[src/rtl/bcd_adder8_pkg.sv]
// Shared definitions for the 8-bit BCD adder: display select codes,
// controller state encoding and BCD digit limits.
package bcd_adder8_pkg;

  // Display mux select codes (also used by the downstream output mux)
  localparam logic [2:0] SHOWA     = 3'd0;
  localparam logic [2:0] SHOWB     = 3'd1;
  localparam logic [2:0] SHOWCIN   = 3'd2;
  localparam logic [2:0] SHOWRSLT  = 3'd3;
  localparam logic [2:0] SHOWBLNKS = 3'd5;
  localparam logic [2:0] SHOWERR   = 3'd6;

  // Largest legal BCD digit
  localparam logic [3:0] BCD_MAX = 4'd9;

  typedef enum logic [2:0] {
    ST_ENTER_A   = 3'd0,
    ST_ENTER_B   = 3'd1,
    ST_ENTER_CIN = 3'd2,
    ST_ADD_LO    = 3'd3,
    ST_ADD_HI    = 3'd4,
    ST_SHOW_RSLT = 3'd5,
    ST_ERR       = 3'd6
  } state_e;

  // True when both nibbles of a byte are legal BCD digits
  function automatic logic bcd_byte_ok(input logic [7:0] v);
    return (v[7:4] <= BCD_MAX) && (v[3:0] <= BCD_MAX);
  endfunction

endpackage

[src/rtl/bcd_digit_add.sv]
// Single BCD digit adder: a + b + cin with decimal correction.
module bcd_digit_add
  import bcd_adder8_pkg::*;
(
  input  logic [3:0] a_i,
  input  logic [3:0] b_i,
  input  logic       cin_i,
  output logic [3:0] digit_o,
  output logic       cout_o
);

  logic [4:0] sum;

  // Binary sum then +6 correction when it exceeds one decimal digit
  always_comb begin
    sum = {1'b0, a_i} + {1'b0, b_i} + {4'b0000, cin_i};
    if (sum > {1'b0, BCD_MAX}) begin
      digit_o = sum[3:0] + 4'd6;
      cout_o  = 1'b1;
    end else begin
      digit_o = sum[3:0];
      cout_o  = 1'b0;
    end
  end

endmodule

[src/rtl/bcd_adder8_ctl.sv]
// Operand entry sequencer and two-digit BCD add for the DE1 display path.
// One digit adder is time-shared: ones digit in ADD_LO, tens in ADD_HI.
module bcd_adder8_ctl
  import bcd_adder8_pkg::*;
#(
  parameter int BLINK_CNT = 25_000_000
) (
  input  logic        clk,
  input  logic        reset,
  input  logic        btn,
  input  logic [9:0]  SW,
  output logic [11:0] RSLT,
  output logic [2:0]  out_mux_sel
);

  localparam int CW = $clog2(BLINK_CNT);
  localparam logic [CW-1:0] CNT_LAST = CW'(BLINK_CNT - 1);

  state_e        state_q, state_d;
  logic          btn_q;
  logic [7:0]    a_q, a_d;
  logic [7:0]    b_q, b_d;
  logic          cin_q, cin_d;
  logic          c1_q, c1_d;
  logic [CW-1:0] cnt_q, cnt_d;
  logic          phase_q, phase_d;
  logic [11:0]   rslt_q, rslt_d;

  logic          press;
  logic          sw_ok;
  logic [3:0]    add_a, add_b, add_digit;
  logic          add_cin, add_cout;
  logic          unused_sw;

  assign press     = btn & ~btn_q;
  assign sw_ok     = bcd_byte_ok(SW[7:0]);
  assign unused_sw = ^SW[9:8];
  assign RSLT      = rslt_q;

  // Operand mux: tens digits and tens carry in ADD_HI, ones digits otherwise
  always_comb begin
    if (state_q == ST_ADD_HI) begin
      add_a   = a_q[7:4];
      add_b   = b_q[7:4];
      add_cin = c1_q;
    end else begin
      add_a   = a_q[3:0];
      add_b   = b_q[3:0];
      add_cin = cin_q;
    end
  end

  bcd_digit_add u_digit (
    .a_i     (add_a),
    .b_i     (add_b),
    .cin_i   (add_cin),
    .digit_o (add_digit),
    .cout_o  (add_cout)
  );

  // Button edge register; resets high so a held button is not a press
  always_ff @(posedge clk or posedge reset) begin
    if (reset) btn_q <= 1'b1;
    else       btn_q <= btn;
  end

  // State register
  always_ff @(posedge clk or posedge reset) begin
    if (reset) state_q <= ST_ENTER_A;
    else       state_q <= state_d;
  end

  // Next-state logic; one transition per press, add states run unconditionally
  always_comb begin
    state_d = state_q;
    unique case (state_q)
      ST_ENTER_A: begin
        if (press) state_d = sw_ok ? ST_ENTER_B : ST_ERR;
        else       state_d = ST_ENTER_A;
      end
      ST_ENTER_B: begin
        if (press) state_d = sw_ok ? ST_ENTER_CIN : ST_ERR;
        else       state_d = ST_ENTER_B;
      end
      ST_ENTER_CIN: begin
        if (press) state_d = ST_ADD_LO;
        else       state_d = ST_ENTER_CIN;
      end
      ST_ADD_LO:    state_d = ST_ADD_HI;
      ST_ADD_HI:    state_d = ST_SHOW_RSLT;
      ST_SHOW_RSLT: begin
        if (press) state_d = ST_ENTER_A;
        else       state_d = ST_SHOW_RSLT;
      end
      ST_ERR: begin
        if (press) state_d = ST_ENTER_A;
        else       state_d = ST_ERR;
      end
      default:      state_d = ST_ENTER_A;
    endcase
  end

  // Display select decode from state and blink phase
  always_comb begin
    out_mux_sel = SHOWA;
    unique case (state_q)
      ST_ENTER_A:   out_mux_sel = SHOWA;
      ST_ENTER_B:   out_mux_sel = SHOWB;
      ST_ENTER_CIN: out_mux_sel = SHOWCIN;
      ST_ADD_LO:    out_mux_sel = SHOWBLNKS;
      ST_ADD_HI:    out_mux_sel = SHOWBLNKS;
      ST_SHOW_RSLT: out_mux_sel = SHOWRSLT;
      ST_ERR: begin
        if (phase_q) out_mux_sel = SHOWBLNKS;
        else         out_mux_sel = SHOWERR;
      end
      default:      out_mux_sel = SHOWA;
    endcase
  end

  // Datapath next values: operand capture, add results, blink timing
  always_comb begin
    a_d     = a_q;
    b_d     = b_q;
    cin_d   = cin_q;
    c1_d    = c1_q;
    cnt_d   = cnt_q;
    phase_d = phase_q;
    rslt_d  = rslt_q;
    unique case (state_q)
      ST_ENTER_A: begin
        if (press && sw_ok) a_d = SW[7:0];
        else                a_d = a_q;
      end
      ST_ENTER_B: begin
        if (press && sw_ok) b_d = SW[7:0];
        else                b_d = b_q;
      end
      ST_ENTER_CIN: begin
        if (press) cin_d = SW[0];
        else       cin_d = cin_q;
      end
      ST_ADD_LO: begin
        rslt_d = {rslt_q[11:4], add_digit};
        c1_d   = add_cout;
      end
      ST_ADD_HI: begin
        rslt_d = {3'b000, add_cout, add_digit, rslt_q[3:0]};
      end
      ST_SHOW_RSLT: begin
        rslt_d = rslt_q;
      end
      ST_ERR: begin
        if (press) begin
          cnt_d   = '0;
          phase_d = 1'b0;
        end else if (cnt_q == CNT_LAST) begin
          cnt_d   = '0;
          phase_d = ~phase_q;
        end else begin
          cnt_d   = cnt_q + CW'(1);
          phase_d = phase_q;
        end
      end
      default: begin
        rslt_d = rslt_q;
      end
    endcase
  end

  // Datapath registers
  always_ff @(posedge clk or posedge reset) begin
    if (reset) begin
      a_q     <= 8'h00;
      b_q     <= 8'h00;
      cin_q   <= 1'b0;
      c1_q    <= 1'b0;
      cnt_q   <= '0;
      phase_q <= 1'b0;
      rslt_q  <= 12'h000;
    end else begin
      a_q     <= a_d;
      b_q     <= b_d;
      cin_q   <= cin_d;
      c1_q    <= c1_d;
      cnt_q   <= cnt_d;
      phase_q <= phase_d;
      rslt_q  <= rslt_d;
    end
  end

endmodule

[config.mk]
export PLATFORM = ihp-sg13g2
export DESIGN_NAME = bcd_adder8_ctl
export DESIGN_NICKNAME = d
export VERILOG_FILES = /design/src/rtl/bcd_adder8_pkg.sv /design/src/rtl/bcd_digit_add.sv /design/src/rtl/bcd_adder8_ctl.sv
export SDC_FILE = /design/constraint.sdc
export NUM_CORES = 1
export LEC_CHECK = 0
export BUFFER_PORTS_ARGS = -buffer_cell sg13g2_buf_2
export CAP_MARGIN = 20
export CORE_AREA = 18 18 122 125
export CTS_CLUSTER_SIZE = 6
export DETAILED_ROUTE_END_ITERATION = 12
export DIE_AREA = 0 0 140 143
export MAX_ROUTING_LAYER = Metal4
export PLACE_DENSITY_LB_ADDON = 0.05
export SYNTH_ARGS = -nofsm -noshare
export SYNTH_HDL_FRONTEND = slang
export SYNTH_SLANG_ARGS = --single-unit
[constraint.sdc]
create_clock -name clk -period 1.6 [get_ports clk]
set_clock_uncertainty 0.1 [all_clocks]
set_input_delay 0.32 -clock clk [delete_from_list [all_inputs] [get_ports clk]]
set_output_delay 0.32 -clock clk [all_outputs]
set_load 0.02 [all_outputs]
==> out/qor.csv, run 1 <==
metric,value,unit
status,finished with violations,
failing checks,"fanout limit, setup timing",
area occupied by multi-input gates,2730,µm²
clock tree from TritonCTS,built,
Setup TNS,-0.00112,ns
Starting Density,0.521,
relative slew slack,0.900,
critical path type,flip-flop to flip-flop,
main flop type after synthesis,dfrbpq_1,
I/O pin count,28,
Final setup viols,1,
slew of the pin with the lowest slew margin,0.251,ns
DRT antenna net count,0,
RePlAce Congestion,0.545,
Final Power,0.00641,W
Filler cells,576,
num rows,28,
worst-path fanout max,3,
Die Ht,143,µm
final period utilization,1.00,
Crit path arrival time,1.71,ns
Worst R2R Path Depth,10,
final setup margin,-0.00112,ns
H-Tree Depth,4,
Fmax,625,MHz
"Req. time, crit path",1.71,ns
Die X,140,µm
Syn Area/Cell,16.2,µm²
number of distinct library cells after synthesis,30,
Clock transition at path regs,0.03,ns
Overflow after GRT,0,
share of cells above drive strength 1,0.160,
final wirelength,9920,µm
initial antenna violation count,0,
count of input and output buffers,22,
Worst R2R End,RSLT[1],
CTS Buf Count,17,
register area,2810,µm²
Critical Path Source Type,flip-flop,
tap cell count,0,
clk sink count,57,
Max Buffers Root-to-Sink,2,
vias in the first global route,2648,
pre-CTS setup slack,-0.0585,ns
RSZ-0062 raised after global routing,yes,
max-fanout violation count,1,
Hold Path Class,primary input to flip-flop,
Tmin final,1.60,ns
Die Area,20000,µm²
CP endpoint kind,flip-flop,
Initial DRC Count,180,
Clk Tree Root Cell,buf_4,
detailed-route DRC error count,0,
WL per Instance,21.4,µm
Yosys reg bits,57,
CP startpoint,a_q[4],
TritonRoute pass-1 iters,4,
Core Region,11000,µm²
fin. max-slew vios,0,
CP Capture Point,RSLT[1],
Post-Synthesis Cells,354,
# diodes,0,
Area Overhead vs Synth,20.5,%
Max-Cap Viols,0,
sequential area share after synthesis,0.488,
synthesized area,5720,µm²
Nets,463,
Final Hold Vio Count,0,
R2R Setup Slk,-0.001,ns
vias per inst,5.95,
Worst R2R Start,a_q[4],
leakage,292,nW
Hold WS,0.0675,ns
yosys synthesis warning count,1,
DP Wirelength,7430,µm
routed via count,2757,
PD cells,929,nW/µm²
Clock Latency Late Sink,0.33,ns
first-pass GRT wire length,16000,µm
GRT Resource Usage Total,0.102,
Worst VDD drop,0.0127,V
Final Util,0.628,
largest net degree at the start of global routing,17,
state kept, by name, summed over array words and instances, names as in the netlist:
name     count
RSLT         9
cnt_q       25
cin_q        1
b_q          8
btn_q        1
state_q      3
a_q          8
c1_q         1
phase_q      1
routing by layer:
metal | vias up | GRT usage | wire (µm)
Metal4 | 0 | 0 | 193
Metal5 | - | - | 0
Metal1 | 1483 | - | -
Metal2 | 1228 | 0.208 | 5860
Metal3 | 46 | 0.0996 | 3870
area by class of cell:
| cell class | count | share of cell area |
|---|---|---|
| inverter | 12 | 0.00974 |
| multi-input combinational | 266 | 0.395 |
| clock buffer | 25 | 0.0653 |
| tie | 3 | 0.00316 |
| clock inverter | 7 | 0.00553 |
| sequential | 57 | 0.407 |
| timing repair buffer | 93 | 0.114 |
logic make-up (layout without fill, tap and decap cells):
group	after synthesis	count (layout)	synth area share
AO/OA/AOI/OAI	89	89	0.149
XOR/XNOR	21	21	0.0533
buffers and inverters	30	137	0.0403
flip-flops	57	57	0.488
multiplexers	20	20	0.0634
other	1	3	0.00127
AND/OR/NAND/NOR	136	136	0.205
cells in the mapped netlist (5+ instances only):
cell,instances,share of area
nand3_1,12,0.019
dfrbpq_1,57,0.49
a21oi_1,24,0.038
xor2_1,11,0.028
inv_1,12,0.011
mux2_1,20,0.063
nor2_1,29,0.037
xnor2_1,10,0.025
nand2_1,49,0.062
nand4_1,5,0.0095
a22oi_1,5,0.0095
buf_1,15,0.019
and2_1,13,0.021
o21ai_1,52,0.082
and4_1,8,0.020
or2_1,5,0.0079
critical path, cell delays in order (launching register included):
cell and delay [ns]:
dfrbpq_2 0.19, o21ai_1 0.12, a21o_1 0.14, a221oi_1 0.19
xnor2_1 0.14, a221oi_1 0.09, buf_2 0.11, buf_2 0.08
or2_1 0.10, mux2_1 0.13, o21ai_1 0.08
per-stage QoR:
step                      area (µm²)  cells
after floorplan                 5740    356
after global placement          6260    424
after detailed placement        6260    424
after CTS                       6810    459
after global routing            6890    463
final                           6890    463
cells in the final DEF, fill, tap and decap left out, drive strengths merged:
master / netlist / layout
nand3: 12 / 12
or4: 1 / 1
and3: 2 / 2
or2: 5 / 5
a221oi: 4 / 4
and2: 13 / 13
and4: 8 / 8
xnor2: 10 / 10
o21ai: 52 / 52
a22oi: 5 / 5
nor4: 4 / 4
nand2: 49 / 49
xor2: 11 / 11
nor3: 4 / 4
nand2b: 1 / 1
inv: 12 / 19
nor2: 30 / 30
a21o: 4 / 4
dfrbpq: 57 / 57
a21oi: 24 / 24
buf: 18 / 117
nor2b: 2 / 2
nand4: 5 / 5
dlygate4sd3: 0 / 1
mux2: 20 / 20
tielo: 1 / 3
how the worst min path moves through the flow:
| stage | start | endpoint | slack (ns) | cells past startpoint |
|---|---|---|---|---|
| 4_1_cts | SW[1] | b_q[1] | 0.06 | 3 |
| 3_5_place_dp | RSLT[1] | RSLT[1] | 0.17 | 2 |
| 6_report | SW[1] | a_q[1] | 0.07 | 3 |
| 2_1_floorplan | cnt_q[5] | cnt_q[5] | 0.17 | 1 |
| 3_3_place_gp | RSLT[1] | RSLT[1] | 0.17 | 2 |
| 5_1_grt | SW[1] | a_q[1] | 0.03 | 3 |
timing repair:
action	4_1_cts	5_1_grt
hold endpoints to repair	1	0
endpoints found under the setup margin	8	18
setup buffers	2	4
resized for setup	6	16
hold buffers	1	0
pin swaps	7	6
report_power, final:
part	internal, W	switching, W	total, W
combinational	0.00106	0.00118	0.00224
sequential	0.00265	0.000243	0.00289
clock	0.000821	0.000456	0.00128
(Power assumes the default switching activity.)
==> run 2, diff against run 1 <==
--- a/config.mk
+++ b/config.mk
@@ -5,7 +5,7 @@
 export SDC_FILE = /design/constraint.sdc
 export NUM_CORES = 1
 export LEC_CHECK = 0
-export BUFFER_PORTS_ARGS = -buffer_cell sg13g2_buf_2
+export BUFFER_PORTS_ARGS = -buffer_cell sg13g2_buf_4
 export CAP_MARGIN = 20
 export CORE_AREA = 18 18 122 125
 export CTS_CLUSTER_SIZE = 6
==> out/qor.csv, run 2 (synthesis results as in run 1) <==
metric,value,unit,change
TritonRoute pass-1 iters,4,,unchanged
critical path type,flip-flop to flip-flop,,
Worst path max stage delay,0.20,ns,about the same
sequential share of power,0.446,,-0.005
Final Hold Vio Count,0,,unchanged
status,finished with violations,,
Fmax,635,MHz,+1.6%
Worst VDD drop,0.00737,V,-42%
Initial DRC Count,144,,-20%
Nets,462,,-0.22%
I/O pin count,28,,unchanged
GR Util Metal3,0.100,,+0.000882
"CP delay by family, top",compound AO/OA/AOI/OAI gates,,
vias in the first global route,2706,,+2.2%
tap cell count,0,,unchanged
GRT Resource Usage Total,0.101,,-0.00157
Final setup viols,0,,-1
"Req. time, crit path",1.70,ns,about the same
Die Ht,143,µm,unchanged
max-fanout violation count,1,,unchanged
relative slew slack,0.912,,+0.0119
Critical Path Source Type,flip-flop,,
Int Pwr,0.00459,W,+1.3%
max FFs per register,25,,unchanged
RePlAce Congestion,0.546,,+0.13%
Overflow after GRT,0,,unchanged
largest net degree at the start of global routing,17,,unchanged
routing usage on Metal4,0,,unchanged
Max-Cap Viols,0,,unchanged
# diodes,0,,unchanged
Comb pwr share,0.356,,+0.006
Clock transition at path regs,0.03,ns,about the same
Die X,140,µm,unchanged
detailed-route DRC error count,0,,unchanged
RSZ-0062 raised after global routing,yes,,
"most common cell after layout, fill and taps aside",buf_1,,
vias per inst,5.94,,-0.29%
design area,7020,µm²,+1.8%
Die Area,20000,µm²,unchanged
first-pass GRT wire length,16100,µm,+0.36%
Max Buffers Root-to-Sink,2,,unchanged
Sw Pwr,0.00187,W,-0.69%
num rows,28,,unchanged
H-Tree Depth,4,,unchanged
Area Overhead vs Synth,22.7,%,
slew of the pin with the lowest slew margin,0.221,ns,-0.0297 ns
CTS Buf Count,17,,unchanged
DP Area,6370,µm²,+1.7%
share of cells above drive strength 1,0.160,,+0.000346
PD cells,919,nW/µm²,-1.1%
Crit path arrival time,1.68,ns,-0.03 ns
CP endpoint kind,flip-flop,,
"non-filler cells, final",462,,-0.22%
Final Util,0.640,,+0.0116
final period utilization,0.985,,-0.0160
Largest Register,cnt_q,,
Starting Density,0.521,,unchanged
Hold Path Class,primary input to flip-flop,,
fin. max-slew vios,0,,unchanged
WL per Instance,21.3,µm,-0.40%
clock tree from TritonCTS,built,,
final wirelength,9860,µm,-0.61%
DRT antenna net count,0,,unchanged
Crit path buffers/inverters,2,,unchanged
routed via count,2743,,-0.51%
pre-CTS setup slack,-0.0299,ns,+0.0286 ns
"critical path, cell by cell","o21ai_1, a21o_1, a221oi_1, xnor2_1, a221oi_1, buf_2, buf_2, or2_1, mux2_1, o21ai_1",,
count of input and output buffers,22,,unchanged
Core Region,11000,µm²,unchanged
final setup margin,0.0244,ns,+0.0255 ns
Metal2 Usage GRT,0.201,,-0.00651
Crit-path slowest cell,dfrbpq_2,,
sw frac,0.289,,-0.00407
Clk Tree Root Cell,buf_4,,
clk sink count,57,,unchanged
failing checks,fanout limit,,
most frequent cells in the layout,"buf_1 (59), dfrbpq_1 (53), o21ai_1 (52)",,
Clock power frac,0.198,,about the same
initial antenna violation count,0,,unchanged
leakage,289,nW,-0.87%
placed insts,421,,-0.71%
Most Crowded Layer GR,Metal2,,
DP Wirelength,7220,µm,-2.8%
Filler cells,568,,-1.4%
worst-path fanout max,3,,unchanged
Tmin final,1.58,ns,-0.0255 ns
Clock Latency Late Sink,0.33,ns,about the same
-- run 2: worst paths after layout --
check                             start       to  slack [ns]  cells after the start
worst max-delay path             b_q[4]  RSLT[1]        0.02                     10
worst min-delay path              SW[1]   b_q[1]        0.06                      3
worst max register to register   b_q[4]  RSLT[1]        0.02                     10
worst min register to register  RSLT[3]  RSLT[3]        0.19                      2
max in group asynchronous         reset   a_q[7]        0.78                      4
min in group asynchronous         reset  RSLT[3]        0.17                      2
-- run 2: stage by stage --
stage	hold WS (ns)	setup TNS, ns	total power, W
2_1_floorplan	0.170	-0.0738	0.00434
3_3_place_gp	0.174	-0.0203	0.00505
3_5_place_dp	0.183	-0.147	0.00508
4_1_cts	0.00321	-0.0147	0.00644
5_1_grt	0.0344	-0.816	0.00690
6_report	0.0565	0	0.00645
-- run 2: power groups by stage --
stage	registers, W	logic (W)	clock network (W)
floorplan	0.00293	0.00141	0
global placement	0.00288	0.00216	0
detailed placement	0.00289	0.00219	0
CTS	0.00287	0.00226	0.00130
global route	0.00292	0.00258	0.00139
finish	0.00288	0.00230	0.00127
-- run 2: timing repair --
| action | 4_1_cts | 5_1_grt |
|---|---|---|
| pin swaps | 5 | 8 |
| hold buffers | 0 | 1 |
| setup buffers | 3 | 7 |
| hold endpoints to repair | 0 | 1 |
| gates resized for setup | 7 | 14 |
| endpoints found under the setup margin | 8 | 22 |
-- run 2: area by class of cell --
type	instances	area (µm²)	share of cell area
inverter	12	67.1	0.00956
clock buffer	25	450	0.0641
multi-input combinational	266	2730	0.389
clock inverter	7	38.1	0.00543
timing repair buffer	92	914	0.130
tie	3	21.8	0.00310
sequential	57	2800	0.399
-- run 2: worst min-delay path: stages --
cell and delay, ns:
buf_4 0.06, nand2_1 0.03, o21ai_1 0.04
-- run 2: layer usage --
layer	up-vias	wire length [µm]
Metal1	1479	-
Metal2	1207	5730
Metal3	57	3740
Metal4	0	389
Metal5	-	0
==> run 3, diff against run 2 <==
--- a/config.mk
+++ b/config.mk
@@ -7,10 +7,11 @@
 export LEC_CHECK = 0
 export BUFFER_PORTS_ARGS = -buffer_cell sg13g2_buf_4
 export CAP_MARGIN = 20
-export CORE_AREA = 18 18 122 125
+export CORE_AREA = 18 18 121 124
+export CTS_BUF_LIST = sg13g2_buf_2
 export CTS_CLUSTER_SIZE = 6
 export DETAILED_ROUTE_END_ITERATION = 12
-export DIE_AREA = 0 0 140 143
+export DIE_AREA = 0 0 139 142
 export MAX_ROUTING_LAYER = Metal4
 export PLACE_DENSITY_LB_ADDON = 0.05
 export SYNTH_ARGS = -nofsm -noshare
==> out/qor.csv, run 3 (synthesis results as in run 1) <==
metric,value,unit,change
Final setup viols,4,,+4
Worst path max stage delay,0.22,ns,+0.02 ns
TritonRoute pass-1 iters,4,,unchanged
clk sink count,57,,unchanged
Critical Path Source Type,flip-flop,,
worst-path fanout max,3,,unchanged
Die Area,19700,µm²,-1.4%
I/O pin count,28,,unchanged
Hold Crit Depth,3,,unchanged
DRT antenna net count,0,,unchanged
Crit path buffers/inverters,2,,unchanged
Worst R2R Start,b_q[4],,
Clk Tree Root Cell,buf_2,,
final setup margin,-0.00332,ns,-0.0277 ns
Overflow after GRT,0,,unchanged
Sw Pwr,0.00182,W,-2.3%
failing checks,"fanout limit, setup timing",,
Worst R2R End,RSLT[1],,
DP Wirelength,7500,µm,+3.9%
initial antenna violation count,0,,unchanged
Crit path arrival time,1.70,ns,+0.02 ns
count of input and output buffers,22,,unchanged
relative slew slack,0.904,,-0.00818
routed via count,2768,,+0.91%
Initial DRC Count,163,,+13%
Clock power frac,0.115,,-0.083
"CP delay by family, top",compound AO/OA/AOI/OAI gates,,
most frequent cells in the layout,"buf_1 (59), dfrbpq_1 (52), o21ai_1 (52)",,
Worst Hold End,a_q[1],,
Nets,468,,+1.3%
Die X,139,µm,-0.71%
Core Region,10500,µm²,-4.5%
detailed-route DRC error count,0,,unchanged
final period utilization,1.00,,+0.0173
RSZ-0062 raised after global routing,yes,,
sequential share of power,0.485,,+0.039
first-pass GRT wire length,16500,µm,+2.9%
Clock transition at path regs,0.06,ns,+0.03 ns
Tmin final,1.60,ns,+0.0277 ns
"Req. time, crit path",1.70,ns,about the same
Hold Crit Start,SW[1],,
Final Power,0.00593,W,-8.1%
Final Hold Vio Count,0,,unchanged
CP startpoint,b_q[4],,
"non-filler cells, final",468,,+1.3%
CP endpoint kind,flip-flop,,
num rows,27,,-3.6%
status,finished with violations,,
vias in the first global route,2757,,+1.9%
tap cell count,0,,unchanged
RePlAce Congestion,0.551,,+1.0%
# diodes,0,,unchanged
critical path type,flip-flop to flip-flop,,
leakage,260,nW,-10%
Max Buffers Root-to-Sink,2,,unchanged
Largest Register,cnt_q,,
max-fanout violation count,1,,unchanged
"most common cell after layout, fill and taps aside",buf_1,,
Max-Cap Viols,0,,unchanged
Area Overhead vs Synth,20.2,%,
Crit-path slowest cell,dfrbpq_2,,
max FFs per register,25,,unchanged
largest net degree at the start of global routing,17,,unchanged
Hold WS,0.0552,ns,-0.00129 ns
Fmax,624,MHz,-1.7%
GRT Resource Usage Total,0.104,,+0.00343
fin. max-slew vios,0,,unchanged
Starting Density,0.546,,+0.0244
PD cells,862,nW/µm²,-6.1%
vias per inst,5.91,,-0.38%
WL per Instance,21.5,µm,+0.64%
final wirelength,10100,µm,+1.9%
share of cells above drive strength 1,0.171,,+0.0108
R2R Setup Slk,-0.003,ns,-0.03 ns
Worst R2R Path Depth,10,,unchanged
Worst VDD drop,0.00791,V,+7.3%
Clock Latency Late Sink,0.33,ns,about the same
Final Util,0.656,,+0.0161
placed insts,418,,-0.71%
CTS Buf Count,17,,unchanged
Die Ht,142,µm,-0.70%
Hold Path Class,primary input to flip-flop,,
Setup TNS,-0.0110,ns,-0.0110 ns
Int Pwr,0.00411,W,-10%
Comb pwr share,0.400,,+0.044
sw frac,0.307,,+0.0182
slew of the pin with the lowest slew margin,0.242,ns,+0.0205 ns
clock tree from TritonCTS,built,,
"critical path, cell by cell","o21ai_1, a21o_1, a221oi_1, xnor2_1, a221oi_1, buf_2, buf_2, or2_1, mux2_1, o21ai_1",,
H-Tree Depth,4,,unchanged
run 3: power groups by stage:
stage / Sequential, W / Combinational [W] / Clock, W
floorplan: 0.00293 / 0.00141 / 0
CTS: 0.00288 / 0.00228 / 0.000699
detailed placement: 0.00290 / 0.00220 / 0
finish: 0.00288 / 0.00237 / 0.000680
global placement: 0.00289 / 0.00216 / 0
global route: 0.00292 / 0.00263 / 0.000753
run 3: worst max path at each step:
stage / to / depth (start not counted)
global route: RSLT[1] / 10
detailed placement: RSLT[3] / 9
global placement: RSLT[1] / 9
floorplan: cnt_q[24] / 10
CTS: RSLT[1] / 10
finish: RSLT[1] / 10
run 3: per-stage QoR:
step                worst slack, ns  area [µm²]
floorplan                   -0.0738        5740
global placement             0.0128        6360
detailed placement          -0.0409        6360
CTS                         -0.0222        6710
global route                 -0.134        6880
finish                     -0.00332        6880
run 3: cell type report:
cell class              count  area [µm²]
clock buffers              25         227
multi-input cells         266        2730
inverters                  12        67.1
flip-flops and latches     57        2800
fillers                   545        3610
repair buffers             98         994
clock inverters             7        38.1
tie cells                   3        21.8
run 3: worst register-to-register path: cells and delay by family, from the launching register on:
| kind | cells | stage delay [ns] |
|---|---|---|
| flops | 1 | 0.22 |
| buf+inv | 2 | 0.19 |
| mux | 1 | 0.12 |
| xor+xnor | 1 | 0.13 |
| compound gates | 5 | 0.62 |
| simple gates | 1 | 0.10 |
run 3: what timing repair did:
item / CTS / global route
pin swaps: 8 / 7
hold endpoints to repair: 1 / 0
endpoints found under the setup margin: 11 / 21
setup buffers: 3 / 14
hold buffers: 1 / 0
cloned: 0 / 0
resized for setup: 10 / 12
run 3: metal layers:
metal / routed length (µm) / GRT usage / up-vias
Metal5: 0 / - / -
Metal4: 316 / 0.000486 / 0
Metal3: 3940 / 0.103 / 59
Metal2: 5800 / 0.209 / 1223
Metal1: - / - / 1486
